--- src/rtl/logic_exec_pipe.sv ---
// Two-stage pipelined 32-bit logical execution unit (AND/OR/XOR/NAND/NOR/XNOR/NOT)
// with valid/ready handshakes on both sides and zero/parity/illegal status flags.
module logic_exec_pipe #(
    parameter int unsigned WIDTH = 32,
    parameter int unsigned TAG_W = 4
) (
    input  logic             clk,
    input  logic             rst_n,
    input  logic             in_valid,
    output logic             in_ready,
    input  logic [2:0]       op,
    input  logic [WIDTH-1:0] a,
    input  logic [WIDTH-1:0] b,
    input  logic [TAG_W-1:0] tag_in,
    output logic             out_valid,
    input  logic             out_ready,
    output logic [WIDTH-1:0] result,
    output logic             zero,
    output logic             parity,
    output logic             illegal,
    output logic [TAG_W-1:0] tag_out
);

    typedef enum logic [2:0] {
        OP_AND  = 3'd0,
        OP_OR   = 3'd1,
        OP_XOR  = 3'd2,
        OP_NAND = 3'd3,
        OP_NOR  = 3'd4,
        OP_XNOR = 3'd5,
        OP_NOT  = 3'd6,
        OP_ILL  = 3'd7
    } op_e;

    logic             s1_valid_q, s1_valid_d;
    logic [WIDTH-1:0] s1_a_q, s1_a_d;
    logic [WIDTH-1:0] s1_b_q, s1_b_d;
    op_e              s1_op_q, s1_op_d;
    logic [TAG_W-1:0] s1_tag_q, s1_tag_d;

    logic             s2_valid_q, s2_valid_d;
    logic [WIDTH-1:0] result_q, result_d;
    logic             zero_q, zero_d;
    logic             parity_q, parity_d;
    logic             illegal_q, illegal_d;
    logic [TAG_W-1:0] tag_out_q, tag_out_d;

    logic             s2_adv;
    logic             s1_adv;
    logic             in_xfer;
    logic [WIDTH-1:0] f_res;

    // Handshake depends only on state and out_ready, never on in_valid.
    always_comb begin
        s2_adv   = !s2_valid_q || out_ready;
        s1_adv   = s1_valid_q && s2_adv;
        in_ready = !s1_valid_q || s2_adv;
        in_xfer  = in_valid && in_ready;
    end

    always_comb begin
        f_res = '0;
        case (s1_op_q)
            OP_AND:  f_res = s1_a_q & s1_b_q;
            OP_OR:   f_res = s1_a_q | s1_b_q;
            OP_XOR:  f_res = s1_a_q ^ s1_b_q;
            OP_NAND: f_res = ~(s1_a_q & s1_b_q);
            OP_NOR:  f_res = ~(s1_a_q | s1_b_q);
            OP_XNOR: f_res = ~(s1_a_q ^ s1_b_q);
            OP_NOT:  f_res = ~s1_a_q;
            OP_ILL:  f_res = '0;
            default: f_res = '0;
        endcase
    end

    always_comb begin
        s1_valid_d = s1_valid_q;
        s1_a_d     = s1_a_q;
        s1_b_d     = s1_b_q;
        s1_op_d    = s1_op_q;
        s1_tag_d   = s1_tag_q;
        if (in_xfer) begin
            s1_valid_d = 1'b1;
            s1_a_d     = a;
            s1_b_d     = b;
            s1_op_d    = op_e'(op);
            s1_tag_d   = tag_in;
        end else if (s1_adv) begin
            s1_valid_d = 1'b0;
        end
    end

    always_comb begin
        s2_valid_d = s2_valid_q;
        result_d   = result_q;
        zero_d     = zero_q;
        parity_d   = parity_q;
        illegal_d  = illegal_q;
        tag_out_d  = tag_out_q;
        if (s1_adv) begin
            s2_valid_d = 1'b1;
            result_d   = f_res;
            zero_d     = (f_res == '0);
            parity_d   = ^f_res;
            illegal_d  = (s1_op_q == OP_ILL);
            tag_out_d  = s1_tag_q;
        end else if (out_ready) begin
            s2_valid_d = 1'b0;
        end
    end

    always_ff @(posedge clk or negedge rst_n) begin
        if (!rst_n) begin
            s1_valid_q <= 1'b0;
            s1_a_q     <= '0;
            s1_b_q     <= '0;
            s1_op_q    <= OP_AND;
            s1_tag_q   <= '0;
            s2_valid_q <= 1'b0;
            result_q   <= '0;
            zero_q     <= 1'b0;
            parity_q   <= 1'b0;
            illegal_q  <= 1'b0;
            tag_out_q  <= '0;
        end else begin
            s1_valid_q <= s1_valid_d;
            s1_a_q     <= s1_a_d;
            s1_b_q     <= s1_b_d;
            s1_op_q    <= s1_op_d;
            s1_tag_q   <= s1_tag_d;
            s2_valid_q <= s2_valid_d;
            result_q   <= result_d;
            zero_q     <= zero_d;
            parity_q   <= parity_d;
            illegal_q  <= illegal_d;
            tag_out_q  <= tag_out_d;
        end
    end

    assign out_valid = s2_valid_q;
    assign result    = result_q;
    assign zero      = zero_q;
    assign parity    = parity_q;
    assign illegal   = illegal_q;
    assign tag_out   = tag_out_q;

endmodule

--- config.mk ---
export PLATFORM = ihp-sg13g2
export DESIGN_NAME = logic_exec_pipe
export DESIGN_NICKNAME = d
export VERILOG_FILES = /design/src/rtl/logic_exec_pipe.sv
export SDC_FILE = /design/constraint.sdc
export NUM_CORES = 1
export LEC_CHECK = 0
export BUFFER_PORTS_ARGS = -buffer_cell sg13g2_buf_2
export CORE_ASPECT_RATIO = 1.5
export CORE_MARGIN = 24
export CORE_UTILIZATION = 60
export CTS_BUF_LIST = sg13g2_buf_8
export CTS_CLUSTER_DIAMETER = 80
export DETAILED_ROUTE_END_ITERATION = 10
export GPL_ROUTABILITY_DRIVEN = 0
export PLACE_DENSITY_LB_ADDON = 0.3
export SLEW_MARGIN = 30
export SYNTH_ARGS = -nofsm -noshare
export SYNTH_HDL_FRONTEND = slang
export SYNTH_SLANG_ARGS = --single-unit
--- constraint.sdc ---
create_clock -name clk -period 2.5 [get_ports clk]
set_input_delay 0.5 -clock clk [delete_from_list [all_inputs] [get_ports clk]]
set_output_delay 0.5 -clock clk [all_outputs]
set_load 0.05 [all_outputs]
==> results.json, run 1 <==
{
  "status": "finished with violations",
  "violations": "fanout limit",
  "hpwlAfterDp_um": 20050,
  "fin_crit_sh_pct": 88.59,
  "layout-drive-gt1-share_pct": 16.55,
  "ys_seq_area_share_pct": 47.58,
  "fp.dieH_um": 217.8,
  "ys_types": 26,
  "grt_pass1_wl_um": 38100,
  "postSynthRegisterBits": 112,
  "antenna_found_initial": 0,
  "dieArea_sq_um": 35100,
  "syn2layout_area_growth_pct": 13.83,
  "rsz0062_at_grt": "no",
  "synthCells": 682,
  "worst_setup_path_start_kind": "register",
  "antenna_cells": 0,
  "worst_pin_slew_ns": 0.3910,
  "synth_warnings": 1,
  "arrival_ns": 2.32,
  "peakVddDrop_v": 0.006582,
  "leakage_nw": 435.1,
  "ios": 116,
  "insertion_delay_ns": 0.24,
  "ctsHoldBuffers": 0,
  "grt_max_degree": 17,
  "syn-num-nets": 757,
  "syn_avg_cell_area_sq_um": 16.91,
  "start_util_pct": 61.46,
  "worst_setup_path_end_kind": "register",
  "fin_worst_skew_ns": 0.007051,
  "cts_setup_buffers": 0,
  "clock-sinks": 112,
  "clkTransAtPathRegs_ns": 0.03,
  "cts_tree": "done",
  "dr_total_vias": 5780,
  "portBuffers": 115,
  "overflow": 0,
  "power.total_mw": 5.895,
  "dieWidth_um": 161.2,
  "drtAntennaViolNets": 0,
  "rows": 44,
  "setup_viol": 0,
  "cts-root-buf": "buf_8",
  "core_sq_um": 18760,
  "drc": 0,
  "p_per_area_nw_per_um2": 449.1,
  "track_usage_pct": 9.457,
  "first_pass_iters": 4,
  "hold_path.class": "register to register",
  "post-route-util_pct": 69.96,
  "maxCapViolCount": 0,
  "setup_tns_ns": 0,
  "clockBufferDepth": 2,
  "cts.htree.levels": 4,
  "critPathMaxFanout": 8,
  "grt_pass1_vias": 5650,
  "totalWireLength_um": 24650,
  "drv_slew": 0,
  "fmax_mhz": 451.5,
  "synth_top_flop_cell": "dfrbpq_1",
  "max_slew_margin_pct": 84.41,
  "finalCriticalPeriod_ns": 2.215,
  "viasPerCell": 6.737,
  "syn_area_sq_um": 11530,
  "ctsResizeCount": 0,
  "drt_iter0_markers": 398,
  "fin_nets": 935,
  "drv_fanout": 1,
  "cts_buffers": 17,
  "finalHoldViolations": 0,
  "wl_per_cell_um": 28.73,
  "critPathRequiredTime_ns": 2.61,
  "crit_type": "register to register",
  "taps": 0
}
-- cells in the final DEF (no fill, tap or decap) --
cell / synthesis / final
a21o_1: 2 / 2
buf_2: 15 / 119
buf_1: 26 / 88
a21oi_2: 3 / 3
nor2b_1: 2 / 2
nor2_1: 34 / 34
nand3b_1: 1 / 1
a21oi_1: 59 / 59
xnor2_1: 25 / 25
inv_4: 1 / 1
inv_1: 3 / 3
a221oi_1: 1 / 1
or2_2: 1 / 1
mux2_1: 77 / 77
buf_4: 2 / 1
xor2_1: 6 / 6
nand4_1: 38 / 38
buf_8: 4 / 17
o21ai_1: 98 / 98
nand3_1: 64 / 64
nand2_1: 69 / 69
nand2b_1: 34 / 34
and2_1: 1 / 1
dfrbpq_1: 112 / 112
nor4_1: 2 / 2
-- per-layer routing --
metal	GRT usage [%]	wire, um	share of wire, %
Metal5	0	0	0
Metal4	0.4202	1431	5.8
Metal3	14.60	10910	44
Metal2	23.83	12310	50
-- where the power goes --
part	total [mW]	switching, mW	internal, mW
sequential	3.08	0.219	2.86
combinational	1.91	1.15	0.758
clock	0.907	0.411	0.496
-- critical path: stages, from the launching register on --
cell and delay, ns:
dfrbpq_1 0.28, or2_2 0.18, buf_1 0.18, buf_1 0.21, buf_1 0.13, a21oi_1 0.08
o21ai_1 0.12, nand4_1 0.20, xnor2_1 0.16, xnor2_1 0.12, xnor2_1 0.12, xnor2_1 0.11
xnor2_1 0.11, o21ai_1 0.08
-- logic make-up (layout without fill, tap and decap cells) --
kind of cell           count (synthesis)  in the layout  synth area share (%)
flip-flops                           112            112                 47.58
XOR/XNOR                              31             31                 3.902
AO/OA/AOI/OAI                        163            163                 13.08
multiplexers                          77             77                 12.12
AND/OR/NAND/NOR                      246            246                 18.41
buffers and inverters                 53            229                 4.910
-- per-stage QoR --
stage	std cells	area [sq um]	setup WS [ns]	hold WS, ns
after floorplan	682	11530	0.8055	0.2735
after global placement	839	12710	0.4394	0.2731
after detailed placement	841	12720	0.3318	0.2768
after CTS	858	13130	0.3137	0.2864
after global routing	858	13130	0.1122	0.2966
final	858	13130	0.2852	0.2848
-- state kept, by name (all words and copies together) (netlist names), 3 cells and up --
signal,cells
s1_tag_q,4
s1_op_q,3
result,32
s1_a_q,32
tag_out,4
s1_b_q,32
-- cell usage after synthesis (2+ instances only) --
cell | n | area (sq um)
a21o_1 | 2 | 25.40
a21oi_1 | 59 | 535.2
a21oi_2 | 3 | 43.55
buf_1 | 26 | 188.7
buf_16 | 2 | 90.72
buf_2 | 15 | 136.1
buf_4 | 2 | 29.03
buf_8 | 4 | 94.35
dfrbpq_1 | 112 | 5487
inv_1 | 3 | 16.33
mux2_1 | 77 | 1397
nand2_1 | 69 | 500.8
nand2b_1 | 34 | 308.4
nand3_1 | 64 | 580.6
nand4_1 | 38 | 413.7
nor2_1 | 34 | 246.8
nor2b_1 | 2 | 18.14
nor4_1 | 2 | 21.77
o21ai_1 | 98 | 889.1
xnor2_1 | 25 | 362.9
xor2_1 | 6 | 87.09
-- path summary, 6_finish.rpt --
path | startpoint | endpoint | slack (ns) | cells after the start
hold reg to reg | result[2]$_DFFE_PN0P_ | result[2]$_DFFE_PN0P_ | 0.28 | 2
min in group asynchronous | rst_n | s1_valid_q$_DFFE_PN0P_ | 0.52 | 1
hold / removal | result[2]$_DFFE_PN0P_ | result[2]$_DFFE_PN0P_ | 0.28 | 2
setup / recovery | s1_op_q[0]$_DFFE_PN0P_ | parity$_DFFE_PN0P_ | 0.29 | 13
max in group asynchronous | rst_n | result[0]$_DFFE_PN0P_ | 1.36 | 4
setup reg to reg | s1_op_q[0]$_DFFE_PN0P_ | parity$_DFFE_PN0P_ | 0.29 | 13
-- final cells by class --
type,instances,area [sq um]
Sequential cell,112,5487
Inverter,4,27.22
Fill cell,879,5636
Multi-Input combinational cell,517,5478
Timing Repair Buffer,208,1733
Clock buffer,17,401.0
Note: power is estimated with default switching activity, not from simulation.
==> run 2: changes to the inputs <==
CORE_UTILIZATION = 58   (was 60)
clock period = 2.1 ns   (was 2.5 ns; I/O delays follow)
==> results.json, run 2 (synthesized netlist as in run 1, its figures left out) <==
{
  "layout-drive-gt1-share_pct": 17.58,
  "critPathMaxFanout": 8,
  "peakVddDrop_v": 0.02372,
  "clock-sinks": 112,
  "p_per_area_nw_per_um2": 530.4,
  "finalCriticalPeriod_ns": 1.952,
  "insertion_delay_ns": 0.24,
  "drt_iter0_markers": 514,
  "arrival_ns": 2.06,
  "leakage_nw": 473.9,
  "totalWireLength_um": 25500,
  "portBuffers": 115,
  "cts_tree": "done",
  "cts-root-buf": "buf_8",
  "clkTransAtPathRegs_ns": 0.03,
  "fin_crit_sh_pct": 92.93,
  "layout_common_cells": "buf_2, dfrbpq_1, o21ai_1",
  "layout_commonest_cell": "buf_2",
  "hold_path.class": "register to register",
  "fin_nets": 953,
  "syn2layout_area_growth_pct": 15.25,
  "hpwlAfterDp_um": 20640,
  "finalHoldViolations": 0,
  "rsz0062_at_grt": "no",
  "ctsHoldBuffers": 0,
  "first_pass_iters": 5,
  "wl_metal3_um": 11110,
  "setup_viol": 0,
  "status": "finished with violations",
  "drt-metal2-wl_um": 12870,
  "dr_total_vias": 5848,
  "finalWorstSetupSlack_ns": 0.1484,
  "max_slew_margin_pct": 86.49,
  "drv_fanout": 1,
  "crit_type": "register to register",
  "worst_setup_path_end_kind": "register",
  "fmax_mhz": 512.4,
  "grt_pass1_vias": 5719,
  "fp.dieH_um": 220.7,
  "rows": 45,
  "start_util_pct": 59.09,
  "grt_pass1_wl_um": 39510,
  "antenna_cells": 0,
  "track_usage_pct": 9.591,
  "cts_buffers": 17,
  "drtAntennaViolNets": 0,
  "clockBufferDepth": 2,
  "violations": "fanout limit",
  "setup_tns_ns": 0,
  "grt_max_degree": 17,
  "drv_slew": 0,
  "viasPerCell": 6.676,
  "cts.htree.levels": 4,
  "core_sq_um": 19510,
  "pre_cts_ws_ns": 0.1476,
  "worst_pin_slew_ns": 0.3387,
  "ios": 116,
  "worst_setup_path_start_kind": "register",
  "dieWidth_um": 163.1,
  "power.total_mw": 7.049,
  "antenna_found_initial": 0,
  "wl_per_cell_um": 29.11,
  "taps": 0,
  "dieArea_sq_um": 36000,
  "fin_worst_skew_ns": 0.006725,
  "overflow": 0,
  "critPathRequiredTime_ns": 2.21,
  "drc": 0,
  "wl_metal4_um": 1510,
  "maxCapViolCount": 0
}
-- run 2: area by class of cell --
| cell class | instances | area, sq um |
|---|---|---|
| flip-flops and latches | 112 | 5489 |
| multi-input cells | 517 | 5478 |
| repair buffers | 226 | 1894 |
| fillers | 955 | 6225 |
| clock buffers | 17 | 401.0 |
| inverters | 4 | 27.22 |
-- run 2: repair_timing --
item	CTS	global route
endpoints found under the setup margin	0	1
setup buffers	0	2
resized for setup	0	1
-- run 2: per-layer routing --
| metal | part of all wire (%) | up-vias | track usage, % |
|---|---|---|---|
| Metal1 | - | 2899 | - |
| Metal2 | 50 | 2665 | 24.62 |
| Metal3 | 44 | 280 | 14.47 |
| Metal4 | 5.9 | 4 | 0.4279 |
| Metal5 | 0.063 | - | 0 |
-- run 2: worst paths after layout --
| check | start | end | slack (ns) | cells after the start |
|---|---|---|---|---|
| hold / removal | result[16]$_DFFE_PN0P_ | result[16]$_DFFE_PN0P_ | 0.28 | 2 |
| max in group asynchronous | rst_n | result[9]$_DFFE_PN0P_ | 1.09 | 3 |
| min in group asynchronous | rst_n | s1_a_q[29]$_DFFE_PN0P_ | 0.47 | 1 |
| hold reg to reg | result[16]$_DFFE_PN0P_ | result[16]$_DFFE_PN0P_ | 0.28 | 2 |
| setup reg to reg | s1_op_q[1]$_DFFE_PN0P_ | parity$_DFFE_PN0P_ | 0.15 | 11 |
| setup / recovery | s1_op_q[1]$_DFFE_PN0P_ | parity$_DFFE_PN0P_ | 0.15 | 11 |
-- run 2: through the flow --
step | hold WS [ns] | utilization [%] | instance area (sq um) | instances
after floorplan | 0.2735 | - | 11530 | 682
after global placement | 0.2725 | 65.96 | 12870 | 857
after detailed placement | 0.2761 | 65.96 | 12870 | 857
after CTS | 0.2851 | 68.01 | 13270 | 874
after global routing | 0.2971 | 68.10 | 13290 | 876
final | 0.2811 | 68.10 | 13290 | 876
-- run 2: power breakdown --
group,total (mW),internal (mW),switching (mW)
Clock,1.07,0.590,0.478
Sequential,3.66,3.41,0.252
Combinational,2.32,0.932,1.39
Total,7.05,4.93,2.12
-- run 2: critical path, cell delays in order (launching register included) --
cell      delay [ns]
dfrbpq_1        0.22
nor2_1          0.07
buf_1           0.15
buf_1           0.19
o21ai_1         0.12
nand4_1         0.29
xnor2_1         0.19
xnor2_1         0.13
xnor2_1         0.12
xnor2_1         0.15
xnor2_1         0.12
o21ai_1         0.08
==> run 3: changes to the inputs <==
CAP_MARGIN = 0   (was not set)
CORE_UTILIZATION = 60   (was 58)
CTS_CLUSTER_DIAMETER = not set   (was 80)
clock period = 2.4 ns   (was 2.1 ns; I/O delays follow)
==> results.json, run 3 (synthesized netlist as in run 1, its figures left out) <==
{
  "status": "finished with violations",
  "violations": "fanout limit",
  "fin_hold_ws_ns": 0.2800,
  "worst_setup_path_start_kind": "register",
  "num-fill-cells": 869,
  "worst_path_largest_cell_delay_ns": 0.27,
  "setup_viol": 0,
  "fmax_mhz": 460.5,
  "viasPerCell": 6.723,
  "portBuffers": 115,
  "wl_per_cell_um": 28.73,
  "track_usage_pct": 9.515,
  "dieWidth_um": 161.2,
  "crit_type": "register to register",
  "path_common_cell": "xnor2_1",
  "antenna_found_initial": 0,
  "fp.dieH_um": 217.8,
  "antenna_cells": 0,
  "cts-root-buf": "buf_8",
  "setup_tns_ns": 0,
  "max_slew_margin_pct": 86.01,
  "worst_pin_slew_ns": 0.3508,
  "crit_start": "s1_op_q[0]$_DFFE_PN0P_",
  "fin_crit_sh_pct": 90.49,
  "rsz0062_at_grt": "no",
  "rows": 44,
  "rr_startpoint": "s1_op_q[0]$_DFFE_PN0P_",
  "crit_end": "parity$_DFFE_PN0P_",
  "drv_slew": 0,
  "drt_iter0_markers": 417,
  "core_sq_um": 18760,
  "taps": 0,
  "rr_endpoint": "parity$_DFFE_PN0P_",
  "cts_buffers": 17,
  "p_per_area_nw_per_um2": 466.3,
  "layout_common_cells": "buf_2, dfrbpq_1, o21ai_1",
  "ios": 116,
  "clkTransAtPathRegs_ns": 0.03,
  "drv_fanout": 1,
  "peakVddDrop_v": 0.006807,
  "critPathSlowestCell": "dfrbpq_1",
  "cts_tree": "done",
  "fin_worst_skew_ns": 0.006114,
  "cts.htree.levels": 4,
  "totalWireLength_um": 24650,
  "hpwlAfterDp_um": 20020,
  "dieArea_sq_um": 35100,
  "critPathMaxFanout": 8,
  "finalCriticalPeriod_ns": 2.172,
  "worst_setup_path_end_kind": "register",
  "insertion_delay_ns": 0.24,
  "critPathRequiredTime_ns": 2.51,
  "finalHoldViolations": 0,
  "r2r_slack_ns": 0.23,
  "grt_pass1_wl_um": 38330,
  "power.total_mw": 6.119,
  "hold_path.class": "register to register",
  "arrival_ns": 2.28,
  "cts_setup_buffers": 0,
  "clock-sinks": 112,
  "ctsResizeCount": 0,
  "layout-drive-gt1-share_pct": 16.67,
  "ctsHoldBuffers": 0,
  "layout_commonest_cell": "buf_2",
  "grt_pass1_vias": 5644,
  "grt_max_degree": 17,
  "start_util_pct": 61.46,
  "leakage_nw": 438.2,
  "overflow": 0,
  "path_cells": "or2_2 > buf_1 > buf_1 > a21oi_1 > o21ai_1 > nand4_1 > xnor2_1 > xnor2_1 > xnor2_1 > xnor2_1 > xnor2_1 > o21ai_1",
  "drtAntennaViolNets": 0,
  "clockBufferDepth": 2,
  "dp_cells": 841,
  "reg2reg_depth": 12,
  "syn2layout_area_growth_pct": 13.80,
  "stdcell_count": 858,
  "dr_total_vias": 5768,
  "drc": 0,
  "maxCapViolCount": 0,
  "fin_nets": 935,
  "first_pass_iters": 4
}
==> run 3: through the flow <==
stage	cell area [sq um]	worst slack [ns]	utilization [%]
after floorplan	11530	0.7255	-
after global placement	12720	0.3624	67.80
after detailed placement	12720	0.2621	67.80
after CTS	13120	0.2544	69.94
after global routing	13120	0.08144	69.94
final	13120	0.2284	69.94
==> run 3: layout make-up <==
cell class | count | area, sq um | share of cell area, %
Clock buffer | 17 | 401.0 | 3.056
Inverter | 4 | 27.22 | 0.2074
Multi-Input combinational cell | 517 | 5478 | 41.75
Sequential cell | 112 | 5487 | 41.81
Timing Repair Buffer | 208 | 1729 | 13.18
==> run 3: how the worst min path moves through the flow <==
stage,start,slack (ns),cells after the start,to
finish,result[2]$_DFFE_PN0P_,0.28,2,result[2]$_DFFE_PN0P_
global route,result[27]$_DFFE_PN0P_,0.30,2,result[27]$_DFFE_PN0P_
CTS,result[15]$_DFFE_PN0P_,0.29,2,result[15]$_DFFE_PN0P_
detailed placement,result[15]$_DFFE_PN0P_,0.28,2,result[15]$_DFFE_PN0P_
global placement,result[12]$_DFFE_PN0P_,0.28,2,result[12]$_DFFE_PN0P_
floorplan,s1_valid_q$_DFFE_PN0P_,0.27,1,out_valid$_DFFE_PN0P_
==> run 3: report_power, final <==
group	switching, mW	total, mW	internal, mW
clock network	0.423	0.939	0.516
logic	1.18	1.97	0.788
registers	0.229	3.21	2.98
==> run 3: per-layer routing <==
layer,vias up,wire [um],GRT usage (%)
Metal1,2867,-,-
Metal2,2651,12080,23.99
Metal3,250,11150,14.83
Metal4,0,1419,0.2292
Metal5,-,0,0
==> run 3: worst max-delay path, delay by kind of cell, from the launching register on <==
| kind | cells | cell delay [ns] |
|---|---|---|
| buffers and inverters | 2 | 0.37 |
| AND/OR/NAND/NOR | 2 | 0.44 |
| AO/OA/AOI/OAI | 3 | 0.30 |
| flip-flops | 1 | 0.27 |
| XOR/XNOR | 5 | 0.67 |
